==> src/rtl/expr_vector_sequencer_if.sv <==
// Signal bundle between test controller, vector sequencer and expression block.
// Golden-compare signals exist only when EXPR_SEQ_GOLDEN_CMP_EN is defined.
interface expr_vector_sequencer_if #(
  parameter int CNT_W = 16
);
  logic             start;
  logic             abort;
  logic [59:0]      seed;
  logic [CNT_W-1:0] num_vectors;
  logic [3:0]       a0;
  logic [4:0]       a1;
  logic [5:0]       a2;
  logic [3:0]       a3;
  logic [4:0]       a4;
  logic [5:0]       a5;
  logic [3:0]       b0;
  logic [4:0]       b1;
  logic [5:0]       b2;
  logic [3:0]       b3;
  logic [4:0]       b4;
  logic [5:0]       b5;
  logic [89:0]      y_in;
  logic             busy;
  logic             done;
  logic [CNT_W-1:0] vec_count;
  logic [89:0]      signature;
`ifdef EXPR_SEQ_GOLDEN_CMP_EN
  logic [89:0]      golden_sig;
  logic             pass;
  logic             fail;
`endif

  modport master (
    input  start, abort, seed, num_vectors, y_in,
    output a0, a1, a2, a3, a4, a5, b0, b1, b2, b3, b4, b5,
    output busy, done, vec_count, signature
`ifdef EXPR_SEQ_GOLDEN_CMP_EN
    , input golden_sig
    , output pass, fail
`endif
  );

  modport slave (
    output start, abort, seed, num_vectors, y_in,
    input  a0, a1, a2, a3, a4, a5, b0, b1, b2, b3, b4, b5,
    input  busy, done, vec_count, signature
`ifdef EXPR_SEQ_GOLDEN_CMP_EN
    , output golden_sig
    , input pass, fail
`endif
  );
endinterface

==> src/rtl/expr_vector_sequencer.sv <==
// LFSR-driven operand sequencer folding expression results into a 90-bit MISR.
// Optional golden signature compare enabled by EXPR_SEQ_GOLDEN_CMP_EN.
module expr_vector_sequencer #(
  parameter int SETTLE = 1,
  parameter int CNT_W  = 16
) (
  input  logic                   clk,
  input  logic                   reset,
  expr_vector_sequencer_if.master bus
);
  typedef enum logic [2:0] {IDLE, DRIVE, WAIT, CAPTURE, DONE} state_t;

  localparam logic [3:0] SETTLE_LAST = 4'((SETTLE == 0) ? 0 : SETTLE - 1);

  state_t           state_reg, state_next;
  logic [59:0]      lfsr_reg;
  logic [59:0]      ops_reg;
  logic [89:0]      sig_reg;
  logic [CNT_W-1:0] num_reg;
  logic [CNT_W-1:0] cnt_reg;
  logic [3:0]       wait_reg;
  logic [CNT_W-1:0] cnt_inc;
  logic             fb;

  assign cnt_inc = cnt_reg + 1'b1;
  assign fb      = sig_reg[89] ^ sig_reg[88] ^ sig_reg[87] ^ sig_reg[84];

  always_ff @(posedge clk or posedge reset) begin
    if (reset) state_reg <= IDLE;
    else       state_reg <= state_next;
  end

  always_comb begin
    state_next = state_reg;
    case (state_reg)
      IDLE, DONE: begin
        if (bus.abort)      state_next = IDLE;
        else if (bus.start) state_next = (bus.num_vectors == '0) ? DONE : DRIVE;
      end
      DRIVE: begin
        if (bus.abort)        state_next = IDLE;
        else if (SETTLE == 0) state_next = CAPTURE;
        else                  state_next = WAIT;
      end
      WAIT: begin
        if (bus.abort)                    state_next = IDLE;
        else if (wait_reg == SETTLE_LAST) state_next = CAPTURE;
      end
      CAPTURE: begin
        if (bus.abort)             state_next = IDLE;
        else if (cnt_inc == num_reg) state_next = DONE;
        else                         state_next = DRIVE;
      end
      default: state_next = IDLE;
    endcase
  end

  // An abort edge leaves every datapath register untouched.
  always_ff @(posedge clk or posedge reset) begin
    if (reset) begin
      lfsr_reg <= '0;
      ops_reg  <= '0;
      sig_reg  <= '0;
      num_reg  <= '0;
      cnt_reg  <= '0;
      wait_reg <= '0;
    end else if (!bus.abort) begin
      case (state_reg)
        IDLE, DONE: begin
          if (bus.start) begin
            lfsr_reg <= (bus.seed == '0) ? 60'd1 : bus.seed;
            num_reg  <= bus.num_vectors;
            sig_reg  <= '0;
            cnt_reg  <= '0;
          end
        end
        DRIVE: begin
          ops_reg  <= lfsr_reg;
          wait_reg <= '0;
        end
        WAIT: wait_reg <= wait_reg + 4'd1;
        CAPTURE: begin
          sig_reg  <= {sig_reg[88:0], fb} ^ bus.y_in;
          lfsr_reg <= {lfsr_reg[58:0], lfsr_reg[59] ^ lfsr_reg[58]};
          cnt_reg  <= cnt_inc;
        end
        default: ;
      endcase
    end
  end

  assign bus.a0 = ops_reg[59:56];
  assign bus.a1 = ops_reg[55:51];
  assign bus.a2 = ops_reg[50:45];
  assign bus.a3 = ops_reg[44:41];
  assign bus.a4 = ops_reg[40:36];
  assign bus.a5 = ops_reg[35:30];
  assign bus.b0 = ops_reg[29:26];
  assign bus.b1 = ops_reg[25:21];
  assign bus.b2 = ops_reg[20:15];
  assign bus.b3 = ops_reg[14:11];
  assign bus.b4 = ops_reg[10:6];
  assign bus.b5 = ops_reg[5:0];

  assign bus.busy      = (state_reg == DRIVE) || (state_reg == WAIT) || (state_reg == CAPTURE);
  assign bus.done      = (state_reg == DONE);
  assign bus.vec_count = cnt_reg;
  assign bus.signature = sig_reg;

`ifdef EXPR_SEQ_GOLDEN_CMP_EN
  assign bus.pass = (state_reg == DONE) && (sig_reg == bus.golden_sig);
  assign bus.fail = (state_reg == DONE) && (sig_reg != bus.golden_sig);
`endif
endmodule

==> src/flat_wrapper.sv <==
// flat-port wrapper written by rule: the top's interface ports become plain ports
module expr_vector_sequencer_flat 
#(
  parameter int SETTLE = 1,
  parameter int CNT_W  = 16
)
  (clk, reset, bus_start, bus_abort, bus_seed, bus_num_vectors, bus_y_in, bus_a0, bus_a1, bus_a2, bus_a3, bus_a4, bus_a5, bus_b0, bus_b1, bus_b2, bus_b3, bus_b4, bus_b5, bus_busy, bus_done, bus_vec_count, bus_signature);
  expr_vector_sequencer_if #(.CNT_W(CNT_W)) bus_i ();
  input  logic clk;
  input  logic reset;
  input wire logic [$bits(bus_i.start)-1:0] bus_start;
  input wire logic [$bits(bus_i.abort)-1:0] bus_abort;
  input wire logic [$bits(bus_i.seed)-1:0] bus_seed;
  input wire logic [$bits(bus_i.num_vectors)-1:0] bus_num_vectors;
  input wire logic [$bits(bus_i.y_in)-1:0] bus_y_in;
  output wire logic [$bits(bus_i.a0)-1:0] bus_a0;
  output wire logic [$bits(bus_i.a1)-1:0] bus_a1;
  output wire logic [$bits(bus_i.a2)-1:0] bus_a2;
  output wire logic [$bits(bus_i.a3)-1:0] bus_a3;
  output wire logic [$bits(bus_i.a4)-1:0] bus_a4;
  output wire logic [$bits(bus_i.a5)-1:0] bus_a5;
  output wire logic [$bits(bus_i.b0)-1:0] bus_b0;
  output wire logic [$bits(bus_i.b1)-1:0] bus_b1;
  output wire logic [$bits(bus_i.b2)-1:0] bus_b2;
  output wire logic [$bits(bus_i.b3)-1:0] bus_b3;
  output wire logic [$bits(bus_i.b4)-1:0] bus_b4;
  output wire logic [$bits(bus_i.b5)-1:0] bus_b5;
  output wire logic [$bits(bus_i.busy)-1:0] bus_busy;
  output wire logic [$bits(bus_i.done)-1:0] bus_done;
  output wire logic [$bits(bus_i.vec_count)-1:0] bus_vec_count;
  output wire logic [$bits(bus_i.signature)-1:0] bus_signature;
  assign bus_i.start = bus_start;
  assign bus_i.abort = bus_abort;
  assign bus_i.seed = bus_seed;
  assign bus_i.num_vectors = bus_num_vectors;
  assign bus_i.y_in = bus_y_in;
  assign bus_a0 = bus_i.a0;
  assign bus_a1 = bus_i.a1;
  assign bus_a2 = bus_i.a2;
  assign bus_a3 = bus_i.a3;
  assign bus_a4 = bus_i.a4;
  assign bus_a5 = bus_i.a5;
  assign bus_b0 = bus_i.b0;
  assign bus_b1 = bus_i.b1;
  assign bus_b2 = bus_i.b2;
  assign bus_b3 = bus_i.b3;
  assign bus_b4 = bus_i.b4;
  assign bus_b5 = bus_i.b5;
  assign bus_busy = bus_i.busy;
  assign bus_done = bus_i.done;
  assign bus_vec_count = bus_i.vec_count;
  assign bus_signature = bus_i.signature;
  expr_vector_sequencer #(.SETTLE(SETTLE), .CNT_W(CNT_W)) u_core (.clk(clk), .reset(reset), .bus(bus_i));
endmodule
==> config.mk <==
export PLATFORM = asap7
export DESIGN_NAME = expr_vector_sequencer_flat
export DESIGN_NICKNAME = d
export VERILOG_FILES = /design/src/rtl/expr_vector_sequencer_if.sv /design/src/rtl/expr_vector_sequencer.sv /design/src/flat_wrapper.sv
export SDC_FILE = /design/constraint.sdc
export NUM_CORES = 1
export LEC_CHECK = 0
export BUFFER_PORTS_ARGS = -buffer_cell BUFx4_ASAP7_75t_R
export CAP_MARGIN = 20
export CORE_MARGIN = 1.5
export CORE_UTILIZATION = 40
export CORNER = BC
export CTS_CLUSTER_DIAMETER = 20
export CTS_CLUSTER_SIZE = 25
export DETAILED_ROUTE_END_ITERATION = 10
export SLEW_MARGIN = 10
export SYNTH_ARGS = -nofsm -noshare
export SYNTH_HDL_FRONTEND = slang
export SYNTH_SLANG_ARGS = --single-unit
export TNS_END_PERCENT = 5
==> constraint.sdc <==
# times in ps, capacitances in fF
create_clock -name clk -period 946 [get_ports clk]
set_clock_uncertainty 20 [all_clocks]
set_input_delay 283.8 -clock clk [delete_from_list [all_inputs] [get_ports clk]]
set_output_delay 283.8 -clock clk [all_outputs]
set_load 5 [all_outputs]
* Yosys cells after proc, flatten, opt, wreduce, memory -nomap -nowiden *
Index checks and enable logic that the tools add are counted.
W data, S select, Z words.

storage, ports and cells
  memories kept = 0
  word-level logic and storage cells = 54
  memory bits (writable) = 0
  bits in latches = 0
  register bits after elaboration = 249
  input bits = 170
  memory bits (read-only) = 0
  output and inout port bits = 168

cells by class
  order comparisons = 0
  div/mod/pow operators = 0
  add/sub/neg operators = 2
  reductions and logical operators = 14
  multipliers = 0
  multiplexer cells = 17
  bitwise logic cells = 6
  shift operators = 0
  eq/ne operators = 8

operator list
  cell                     number
  $pmux W90 S2             1
  $mux W60                 2
  $pmux W60 S2             1
  $mux W90                 1
  $xor A90 B90 Y90         1
  $logic_not A60 Y1        1
  $pmux W16 S2             1
  $mux W3                  7
  $add A16 B1 Y16 const B  1
  $eq A16 B16 Y1           1
  $logic_not A16 Y1        1
  $mux W16                 1
  $pmux W3 S4              1
  $pmux W4 S2              1
  $eq A3 B2 Y1 const B     2
  $reduce_and A2 Y1        3
  $reduce_and A3 Y1        2
  $add A4 B1 Y4 const B    1
  $logic_not A4 Y1         1
  $reduce_bool A2 Y1       2
  $xor A1 B1 Y1            4
  $eq A3 B1 Y1 const B     1
  $eq A3 B3 Y1 const B     1
  $logic_not A3 Y1         1
  other kinds (7)          8

* Longest topological paths before layout *
Gate-level depths: netlist of run 1.

  depth after elaboration = 5
  gate-level depth with buffers = 9
  gate-level depth less buffers = 6

* Least setup slack after synthesis of run 1 *
No wires, ideal clock.

  path type = in2reg
  start = input port bus_abort
  end = register u_core.lfsr_reg[10]
  setup slack = 485.2 ps
  setup time = 15.2 ps
  cell stages on the path = 8
  data required time = 910.8 ps
  buffers on the path = 4
  arrival time = 425.6 ps
  path through = BUFx2 OR3x1 BUFx2 NAND2x1 BUFx2 BUFx2 OA211x2 AOI21x1

on the way
  word-level cells in the longest chain between the ends = 2

RTL lines
  what                         line                         text
  start: declaration           flat_wrapper.sv:12           input wire logic [$bits(bus_i.abort)-1:0] bus_abort;
  $not A1 Y1 (no line)         n/a
  $reduce_and A3 Y1 (no line)  n/a
  end signal: assignment       expr_vector_sequencer.sv:71  lfsr_reg <= (bus.seed == '0) ? 60'd1 : bus.seed;
  end signal: assignment       expr_vector_sequencer.sv:84  lfsr_reg <= {lfsr_reg[58:0], lfsr_reg[59] ^ lfsr_reg[58]};
  end: declaration             expr_vector_sequencer.sv:16  logic [59:0] lfsr_reg;

Every way passes these cells.
A chain may end at the register's enable or synchronous reset.

* Worst setup path after layout of run 1 *
  start = input port bus_abort
  end = register u_core.ops_reg[3]

on the way
  word-level cells in the longest chain between the ends = 2

RTL lines
  what                         line                         text
  $not A1 Y1 (no line)         n/a
  $reduce_and A2 Y1 (no line)  n/a
  end signal: assignment       expr_vector_sequencer.sv:78  ops_reg <= lfsr_reg;
  end: declaration             expr_vector_sequencer.sv:17  logic [59:0] ops_reg;

Every way passes these cells.

==> impl_metrics.json, run 1 <==
{
  "fmax_mhz": 1860,
  "path_class": "primary input to flop",
  "io_buffer_count": 337,
  "synth_seq_cells": 249,
  "hold_viol": 0,
  "maxCapViolCount": 0,
  "power_density_nw_per_um2": 6520,
  "synth_comb_area_leader": "compound AO/OA/AOI/OAI gates",
  "num_rows": 79,
  "drt_wl_total_um": 5010,
  "slew_violations": 0,
  "grt_use_total_pct": 9.56,
  "rsz0062_at_grt": "no",
  "num_vias": 13900,
  "cts_hold_buf": 0,
  "die_area_um2": 607,
  "yosys_warnings": 1,
  "firstDrtPassIters": 4,
  "clock_path_buffers": 3,
  "synth_xor_area_share_pct": 9.59,
  "ios": 338,
  "setup_violations": 0,
  "gr-total-overflow": 0,
  "cts_inserted_buffers": 13,
  "cts_sinks": 249,
  "syn_to_final_growth_pct": 26.2,
  "synthSimpleGateAreaFrac_pct": 11.7,
  "setup_tns_ps": 0,
  "grt_pass1_vias": 12500,
  "yosysSeqAreaShare_pct": 50.4,
  "grt_first_pass_wirelength_um": 7510,
  "outcome": "complete, no violations",
  "syn-instance-count": 1206,
  "synth_compound_area_share_pct": 20.4,
  "syn_area_per_cell_um2": 0.155,
  "fin_crit_sh_pct": 56.7,
  "cts_setup_buffers": 0,
  "cts_tree": "built",
  "clk_latency_ps": 64,
  "htreeDepth": 1,
  "start_kind": "primary input",
  "drt_iter0_drc": 418,
  "cts_root_buf": "BUFx8",
  "p_leak_nw": 127,
  "ys_types": 30,
  "fp.dieH_um": 24.6,
  "wl_per_cell_um": 2.66,
  "drive_above_1_share_pct": 33.8,
  "place_congestion": 0.559,
  "end_kind": "flop",
  "start_util_pct": 40.7,
  "dp_hpwl_um": 3610,
  "worst_setup_hold_path_clk_slew_ps": 14,
  "fin_crit_ps": 537,
  "vdd_drop_max_mv": 3.73,
  "drc": 0,
  "final_util_pct": 51.3,
  "synth_flop_cell": "DFFASRHQNx1",
  "viasPerCell": 7.39,
  "die_w_um": 24.6,
  "nets": 1898,
  "core_area_um2": 461,
  "worst_slew_pin_slew_ps": 301,
  "ff2ff_setup_slack_ps": 525,
  "post_cts_resized": 0,
  "fillCellCount": 2427,
  "cp.required_ps": 970,
  "largest_reg_flops": 90,
  "hold_path.class": "flop to flop",
  "worstPathMaxFanout": 61,
  "synthArstFlopShare_pct": 100,
  "max_slew_margin_pct": 6.09,
  "syn-cell-area_um2": 187,
  "ant_nets": 0,
  "synthAdderAreaFrac_pct": 0,
  "cp.arrival_ps": 561,
  "grt_max_degree": 120,
  "n_antenna_cell": 0
}
-- worst max-delay path: stages --
cell	delay (ps)
BUFx4	21
INVx2	7
AND3x1	20
BUFx3	47
NAND2x2	71
BUFx3	53
AOI21x1	20
-- logic make-up (layout without fill, tap and decap cells) --
| logic type | after synthesis | after routing |
|---|---|---|
| AOI/OAI and AO/OA | 333 | 333 |
| xor gates and xnor gates | 112 | 112 |
| buffers and inverters | 272 | 545 |
| DFF | 249 | 249 |
| other | 1 | 249 |
| and+or+nand+nor | 239 | 239 |
-- per-stage QoR --
| step | instance area (um2) | hold WS (ps) | total power, mW | setup WS (ps) | cells |
|---|---|---|---|---|---|
| floorplan | 198 | 18.1 | 1.11 | 169 | 1454 |
| global placement | 231 | 19.2 | 1.30 | 306 | 1867 |
| detailed placement | 231 | 19.4 | 1.31 | 305 | 1867 |
| CTS | 235 | 19.5 | 1.55 | 366 | 1881 |
| global route | 236 | 20.3 | 1.59 | 400 | 1885 |
| finish | 236 | 19.2 | 1.54 | 409 | 1885 |
-- cell usage after synthesis, types with 2 or more instances --
library cell,number,area [um2]
INVx1,181,7.92
OA21x2,22,2.25
XOR2x2,9,1.44
AND3x1,70,6.12
DFFASRHQNx1,249,94.4
AND2x2,6,0.525
OR2x2,7,0.612
AOI211x1,2,0.350
OA31x2,2,0.437
NOR2x1,10,0.875
AO21x1,21,1.84
AOI21x1,118,13.8
OR3x1,16,1.40
OR4x1,26,2.65
AND4x1,4,0.408
NAND3x1,3,0.481
OAI21x1,10,1.17
AO32x1,94,11.0
BUFx6f,2,0.292
OA211x2,62,7.23
XNOR2x2,103,16.5
BUFx2,88,6.42
OR5x1,9,1.05
NAND2x1,86,7.52
-- where the power goes --
part / internal, mW / switching, mW / leakage [nW]
Combinational: 0.315 / 0.324 / 95.0
Clock: 0.113 / 0.131 / 3.76
Sequential: 0.534 / 0.124 / 28.3
Total: 0.961 / 0.579 / 127
-- metal layers --
| metal | wire length [um] | global-route usage (%) | vias to the layer above |
|---|---|---|---|
| M3 | 2140 | 16.5 | 941 |
| M2 | 1830 | 22.0 | 7881 |
| M6 | 0 | 0 | 0 |
| M4 | 775 | 6.17 | 202 |
| M5 | 268 | 3.10 | 2 |
| M7 | 0 | 0 | - |
| M1 | - | - | 4905 |
-- path summary, 6_finish.rpt --
path / from / endpoint / cells after the start
worst max-delay path: bus_abort / u_core.ops_reg[3]$_DFFE_PP0P_ / 7
worst min-delay path: u_core.ops_reg[33]$_DFFE_PP0P_ / u_core.ops_reg[33]$_DFFE_PP0P_ / 1
worst max register to register: u_core.state_reg[1]$_DFFE_PP0P_ / u_core.bus.signature[53]$_DFFE_PP0P_ / 6
worst min register to register: u_core.ops_reg[33]$_DFFE_PP0P_ / u_core.ops_reg[33]$_DFFE_PP0P_ / 1
max in group asynchronous: reset / u_core.lfsr_reg[26]$_DFFE_PP0P_ / 3
min in group asynchronous: reset / u_core.bus.signature[85]$_DFFE_PP0P_ / 2
-- area by class of cell --
type / instances / area [um2] / share of cell area, %
sequential: 249 / 94.4 / 39.9
multi-input combinational: 684 / 78.3 / 33.1
timing repair buffer: 350 / 36.3 / 15.4
tie: 249 / 10.9 / 4.61
inverter: 181 / 7.98 / 3.37
tap: 158 / 4.61 / 1.95
clock buffer: 14 / 3.81 / 1.61
-- cells in the final DEF (no fill, tap or decap), types with 2 or more instances in the layout --
| master | count |
|---|---|
| BUFx4 | 337 |
| DFFASRHQNx1 | 249 |
| TIEHIx1 | 249 |
| INVx1 | 178 |
| AOI21x1 | 118 |
| XNOR2x2 | 103 |
| AO32x1 | 94 |
| NAND2x1 | 85 |
| AND3x1 | 70 |
| OA211x2 | 62 |
| OR4x1 | 26 |
| OA21x2 | 22 |
| AO21x1 | 21 |
| OR3x1 | 15 |
| BUFx16f | 12 |
| NOR2x1 | 10 |
| OAI21x1 | 10 |
| XOR2x2 | 9 |
| OR5x1 | 9 |
| OR2x2 | 7 |
| BUFx3 | 7 |
| AND2x2 | 5 |
| AND4x1 | 4 |
| NAND3x1 | 3 |
| BUFx8 | 3 |
| BUFx6f | 3 |
| INVx2 | 2 |
| OA31x2 | 2 |
| AOI211x1 | 2 |
(Power assumes the default switching activity.)
==> run 2, diff against run 1 <==
--- a/config.mk
+++ b/config.mk
@@ -5,6 +5,7 @@
 export SDC_FILE = /design/constraint.sdc
 export NUM_CORES = 1
 export LEC_CHECK = 0
+export ABC_AREA = 1
 export BUFFER_PORTS_ARGS = -buffer_cell BUFx4_ASAP7_75t_R
 export CAP_MARGIN = 20
 export CORE_MARGIN = 1.5
@@ -13,6 +14,7 @@
 export CTS_CLUSTER_DIAMETER = 20
 export CTS_CLUSTER_SIZE = 25
 export DETAILED_ROUTE_END_ITERATION = 10
+export PLACE_DENSITY = 0.65
 export SLEW_MARGIN = 10
 export SYNTH_ARGS = -nofsm -noshare
 export SYNTH_HDL_FRONTEND = slang
==> constraint.sdc (replaced) <==
# times in ps, capacitances in fF
create_clock -name clk -period 431 [get_ports clk]
set_clock_uncertainty 20 [all_clocks]
set_input_delay 129.3 -clock clk [delete_from_list [all_inputs] [get_ports clk]]
set_output_delay 129.3 -clock clk [all_outputs]
set_load 5 [all_outputs]
==> run 2 against run 1 <==
Effect of this change: utilization increased by 0.29 points; area after synthesis increased by 2.6%; first-iteration DRC count decreased by 7.4%; wire length decreased by 9.6%; count of clock-buffer cells in the layout unchanged; total power increased to 2.6 times the previous value; worst hold slack improved by 8.6 ps; critical path type is now flop to primary output; largest power group is now combinational cells.
==> impl_metrics.json, run 2 <==
{
  "r2r_cells": 11,
  "drc": 0,
  "synth.most_common_cell": "DFFASRHQNx1",
  "fmax_mhz": 2950,
  "layout_commonest_cell": "BUFx4",
  "ios": 338,
  "cts_root_buf": "BUFx8",
  "drive_above_1_share_pct": 27.3,
  "synth_top_area_cell": "DFFASRHQNx1",
  "ys_types": 29,
  "die_w_um": 24.9,
  "final_util_pct": 51.6,
  "grt_pass1_vias": 12200,
  "path_class": "flop to primary output",
  "yosys.area.top_type_share_pct": 49.1,
  "cts_sinks": 249,
  "synth_flop_cell": "DFFASRHQNx1",
  "total_power_mw": 4.07,
  "firstDrtPassIters": 3,
  "n_antenna_cell": 0,
  "maxCapViolCount": 0,
  "post_cts_resized": 0,
  "cts_hold_buf": 0,
  "viasPerCell": 6.72,
  "synth_seq_cells": 249,
  "nets": 2021,
  "clk_latency_ps": 65,
  "syn_to_final_growth_pct": 26.8,
  "grt_first_pass_wirelength_um": 6910,
  "max_slew_margin_pct": 26.6,
  "placed_cell_area_um2": 239,
  "hold_viol": 0,
  "place_congestion": 0.546,
  "outcome": "complete, no violations",
  "syn_area_per_cell_um2": 0.148,
  "setup_violations": 0,
  "syn-instance-count": 1301,
  "slew_violations": 0,
  "num_vias": 13500,
  "fin_crit_sh_pct": 78.5,
  "cp.required_ps": 282,
  "vdd_drop_max_mv": 8.81,
  "drt_wl_total_um": 4530,
  "min_path_cells": 2,
  "cts_inserted_buffers": 13,
  "fp.dieH_um": 24.9,
  "grt_max_degree": 109,
  "yosysSeqAreaShare_pct": 49.1,
  "p_leak_nw": 119,
  "setup_tns_ps": 0,
  "drt_iter0_drc": 387,
  "worst_slew_pin_slew_ps": 235,
  "grt_use_total_pct": 8.56,
  "fin_crit_ps": 339,
  "design_area_um2": 244,
  "cp.arrival_ps": 189,
  "power_density_nw_per_um2": 16700,
  "ant_nets": 0,
  "worst_setup_hold_path_clk_slew_ps": 16,
  "gr-total-overflow": 0,
  "dp_hpwl_um": 3450,
  "io_buffer_count": 337,
  "final_cell_mix": "337 x BUFx4, 249 x DFFASRHQNx1, 249 x TIEHIx1",
  "yosys_warnings": 1,
  "wl_per_cell_um": 2.25,
  "largest_reg_flops": 90,
  "start_kind": "flop",
  "die_area_um2": 621,
  "cts_tree": "built",
  "clock_path_buffers": 3,
  "syn-cell-area_um2": 192,
  "hold_path.class": "flop to flop",
  "cts_setup_buffers": 0,
  "synthArstFlopShare_pct": 100,
  "yosys-top-cells-area": "DFFASRHQNx1 49%, NOR2x1 11%, AO21x1 9.0%",
  "end_kind": "primary output",
  "synthTopCellsByCount": "249 x DFFASRHQNx1, 233 x NOR2x1, 205 x INVx1, 197 x AO21x1, 97 x AO22x1",
  "rsz0062_at_grt": "no",
  "core_area_um2": 472,
  "htreeDepth": 1,
  "num_rows": 80,
  "start_util_pct": 40.7,
  "worstPathMaxFanout": 4
}
==> run 2: cell types whose count changed after synthesis, sizes merged, moves of 59 or more <==
| cell | delta |
|---|---|
| AND3 | -59 |
| AO21 | +175 |
| AO22 | +97 |
| AO32 | -85 |
| AOI21 | -105 |
| NOR2 | +226 |
| OA211 | -62 |
==> run 2: power by group <==
| part | switching (mW) | total, mW | internal [mW] |
|---|---|---|---|
| registers | 0.299 | 1.52 | 1.22 |
| clock network | 0.288 | 0.538 | 0.250 |
| logic | 1.01 | 2.01 | 0.998 |
| total | 1.60 | 4.07 | 2.47 |
==> run 2: worst paths after layout <==
path                                                startpoint                         endpoint  slack, ps
min                             u_core.ops_reg[52]$_DFFE_PP0P_   u_core.ops_reg[52]$_DFFE_PP0P_         28
min reg2reg                     u_core.ops_reg[52]$_DFFE_PP0P_   u_core.ops_reg[52]$_DFFE_PP0P_         28
min in group asynchronous                                reset   u_core.ops_reg[43]$_DFFE_PP0P_         57
max in group asynchronous                                reset  u_core.lfsr_reg[58]$_DFFE_PP0P_        188
max                            u_core.state_reg[2]$_DFFE_PP0P_                         bus_busy         92
max reg2reg                u_core.bus.vec_count[0]$_DFFE_PP0P_  u_core.state_reg[0]$_DFFE_PP0P_        131
==> run 2: cells by family (layout without fill, tap and decap cells) <==
group / count (synthesis) / in the layout / share of synthesized area, %
AOI/OAI and AO/OA: 331 / 331 / 17.8
other: 1 / 249 / 0.0228
and+or+nand+nor: 334 / 334 / 16.2
buffers and inverters: 273 / 575 / 7.35
xor gates and xnor gates: 113 / 113 / 9.44
DFF: 249 / 249 / 49.1
==> run 2: layer usage <==
layer | vias to the layer above | track usage, % | wire length (um)
M7 | - | 0 | 0
M6 | 0 | 0 | 0
M5 | 0 | 1.93 | 197
M4 | 205 | 3.64 | 545
M3 | 811 | 16.0 | 2020
M2 | 7490 | 20.8 | 1770
M1 | 5003 | - | -
==> run 2: critical path: stages, from the launching register on <==
cell         delay, ps
DFFASRHQNx1         47
INVx1               18
NOR2x1              17
AO21x1              19
BUFx4               22
==> run 2: through the flow <==
step                      hold slack [ps]  std cells  worst slack, ps
after floorplan                      29.2       1549             49.1
after global placement               27.8       1995              108
after detailed placement             27.6       1995              104
after CTS                            28.2       2010             87.1
after global routing                 29.5       2011             81.3
final                                27.8       2011             92.5
==> run 2: area by class of cell <==
| type | count | area (um2) |
|---|---|---|
| timing repair buffer | 355 | 37.0 |
| sequential | 249 | 94.4 |
| multi-input combinational | 778 | 83.7 |
| tap | 160 | 4.67 |
| fill | 2470 | 229 |
| inverter | 205 | 9.11 |
| tie | 249 | 10.9 |
| clock inverter | 1 | 0.146 |
| clock buffer | 14 | 3.81 |
==> run 3, diff against run 2 <==
--- a/config.mk
+++ b/config.mk
@@ -14,7 +14,6 @@
 export CTS_CLUSTER_DIAMETER = 20
 export CTS_CLUSTER_SIZE = 25
 export DETAILED_ROUTE_END_ITERATION = 10
-export PLACE_DENSITY = 0.65
 export SLEW_MARGIN = 10
 export SYNTH_ARGS = -nofsm -noshare
 export SYNTH_HDL_FRONTEND = slang
==> constraint.sdc (replaced) <==
# times in ps, capacitances in fF
create_clock -name clk -period 320 [get_ports clk]
set_clock_uncertainty 20 [all_clocks]
set_input_delay 96 -clock clk [delete_from_list [all_inputs] [get_ports clk]]
set_output_delay 96 -clock clk [all_outputs]
set_load 5 [all_outputs]
==> run 3 against run 2 <==
Effect of this change: cell count up 0.50%; worst hold slack worse by 2.7 ps; register-to-register slack worse by 99 ps; flip-flop and latch count unchanged; utilization up 0.16 points; global-route usage up 0.091 points; non-clock buffer count up 11; first-iteration DRC count down 24%; total power up 35%; count of clock-buffer cells in the layout unchanged; via count down 0.61%; largest power group unchanged; sequential power up 35%; critical endpoint unchanged.
==> impl_metrics.json, run 3 (synthesis results as in run 2) <==
{
  "outcome": "complete, no violations",
  "start_kind": "flop",
  "p_leak_nw": 120,
  "num_rows": 80,
  "vdd_drop_max_mv": 9.83,
  "ios": 338,
  "nets": 2032,
  "wl_per_cell_um": 2.26,
  "maxCapViolCount": 0,
  "path_class": "flop to primary output",
  "final_cell_mix": "337 x BUFx4, 249 x DFFASRHQNx1, 249 x TIEHIx1",
  "hold_path.class": "primary input to flop",
  "hold_viol": 0,
  "worstPathMaxFanout": 4,
  "cts_hold_buf": 0,
  "ant_nets": 0,
  "dp_slack_ps": 20.8,
  "n_antenna_cell": 0,
  "syn_to_final_growth_pct": 27.2,
  "power_density_nw_per_um2": 22400,
  "drt_wl_total_um": 4570,
  "rsz0062_at_grt": "no",
  "core_area_um2": 472,
  "post_cts_resized": 0,
  "io_buffer_count": 337,
  "worst_setup_hold_path_clk_slew_ps": 29,
  "hold_slack_ps": 25.0,
  "viasPerCell": 6.64,
  "worst_slew_pin_slew_ps": 168,
  "setup_tns_ps": 0,
  "cts_inserted_buffers": 13,
  "grt_max_degree": 85,
  "dp_hpwl_um": 3530,
  "grt_first_pass_wirelength_um": 6910,
  "layout_commonest_cell": "BUFx4",
  "drt_iter0_drc": 293,
  "routedLengthm2_um": 1870,
  "max_slew_margin_pct": 47.6,
  "cts_sinks": 249,
  "grt_pass1_vias": 12100,
  "gr-total-overflow": 0,
  "clock_path_buffers": 3,
  "setup_violations": 0,
  "slew_violations": 0,
  "cts_tree": "built",
  "total_power_mw": 5.48,
  "htreeDepth": 1,
  "setup_ws_ps": 10.4,
  "num_vias": 13400,
  "fp.dieH_um": 24.9,
  "clk_latency_ps": 68,
  "largest_reg_flops": 90,
  "die_area_um2": 621,
  "fin_crit_sh_pct": 96.8,
  "fin_crit_ps": 310,
  "ff2ff_setup_slack_ps": 32,
  "routed-wl-m4_um": 439,
  "cts_root_buf": "BUFx8",
  "firstDrtPassIters": 5,
  "fmax_mhz": 3230,
  "cp.arrival_ps": 194,
  "place_congestion": 0.547,
  "wl_m3_um": 2050,
  "end_kind": "primary output",
  "drc": 0,
  "cp.required_ps": 204,
  "start_util_pct": 40.7,
  "drive_above_1_share_pct": 27.7,
  "die_w_um": 24.9,
  "grt_use_total_pct": 8.65
}
## run 3: power by group
group | switching, mW | total [mW] | internal (mW)
combinational | 1.37 | 2.72 | 1.35
clock | 0.380 | 0.712 | 0.333
sequential | 0.399 | 2.05 | 1.65
## run 3: routing by layer
layer,global-route usage (%),share of wire [%],up-vias
M6,0,0,0
M1,-,-,5024
M4,3.25,9.6,193
M3,16.3,45,718
M5,2.05,4.6,0
M7,0,0,-
M2,21.2,41,7491
## run 3: critical path, cell delays in order (launching register included)
cell         delay (ps)
DFFASRHQNx1          48
INVx1                17
NOR2x1               16
AO21x1               19
BUFx4                22
## run 3: layout make-up
class / count / area [um2]
well taps: 160 / 4.67
repair buffers: 366 / 37.9
inverters: 205 / 9.11
clock buffers: 14 / 3.81
fillers: 2503 / 228
tie cells: 249 / 10.9
multi-input cells: 778 / 83.7
flip-flops and latches: 249 / 94.4
## run 3: path summary, 6_finish.rpt
path                                                      from                              endpoint  cells after the start
max in group asynchronous                                reset       u_core.lfsr_reg[47]$_DFFE_PP0P_                      3
setup / recovery               u_core.state_reg[2]$_DFFE_PP0P_                              bus_busy                      4
min in group asynchronous                                reset  u_core.bus.signature[46]$_DFFE_PP0P_                      2
setup reg to reg           u_core.bus.vec_count[1]$_DFFE_PP0P_       u_core.state_reg[0]$_DFFE_PP0P_                     11
hold reg to reg                 u_core.ops_reg[42]$_DFFE_PP0P_        u_core.ops_reg[42]$_DFFE_PP0P_                      2
hold / removal                             bus_num_vectors[10]        u_core.num_reg[10]$_DFFE_PP0P_                      2
## run 3: per-stage QoR
| step | util [%] | area (um2) | instances |
|---|---|---|---|
| after detailed placement | 50.9 | 241 | 2006 |
| after global placement | 50.9 | 241 | 2006 |
| after global routing | 51.7 | 244 | 2021 |
| after CTS | 51.7 | 244 | 2020 |
| after floorplan | - | 203 | 1549 |
| final | 51.7 | 244 | 2021 |
## run 3: repair_timing
action,4_1_cts,5_1_grt
hold endpoints to repair,0,0
setup buffers,0,1
setup endpoints to repair,0,1
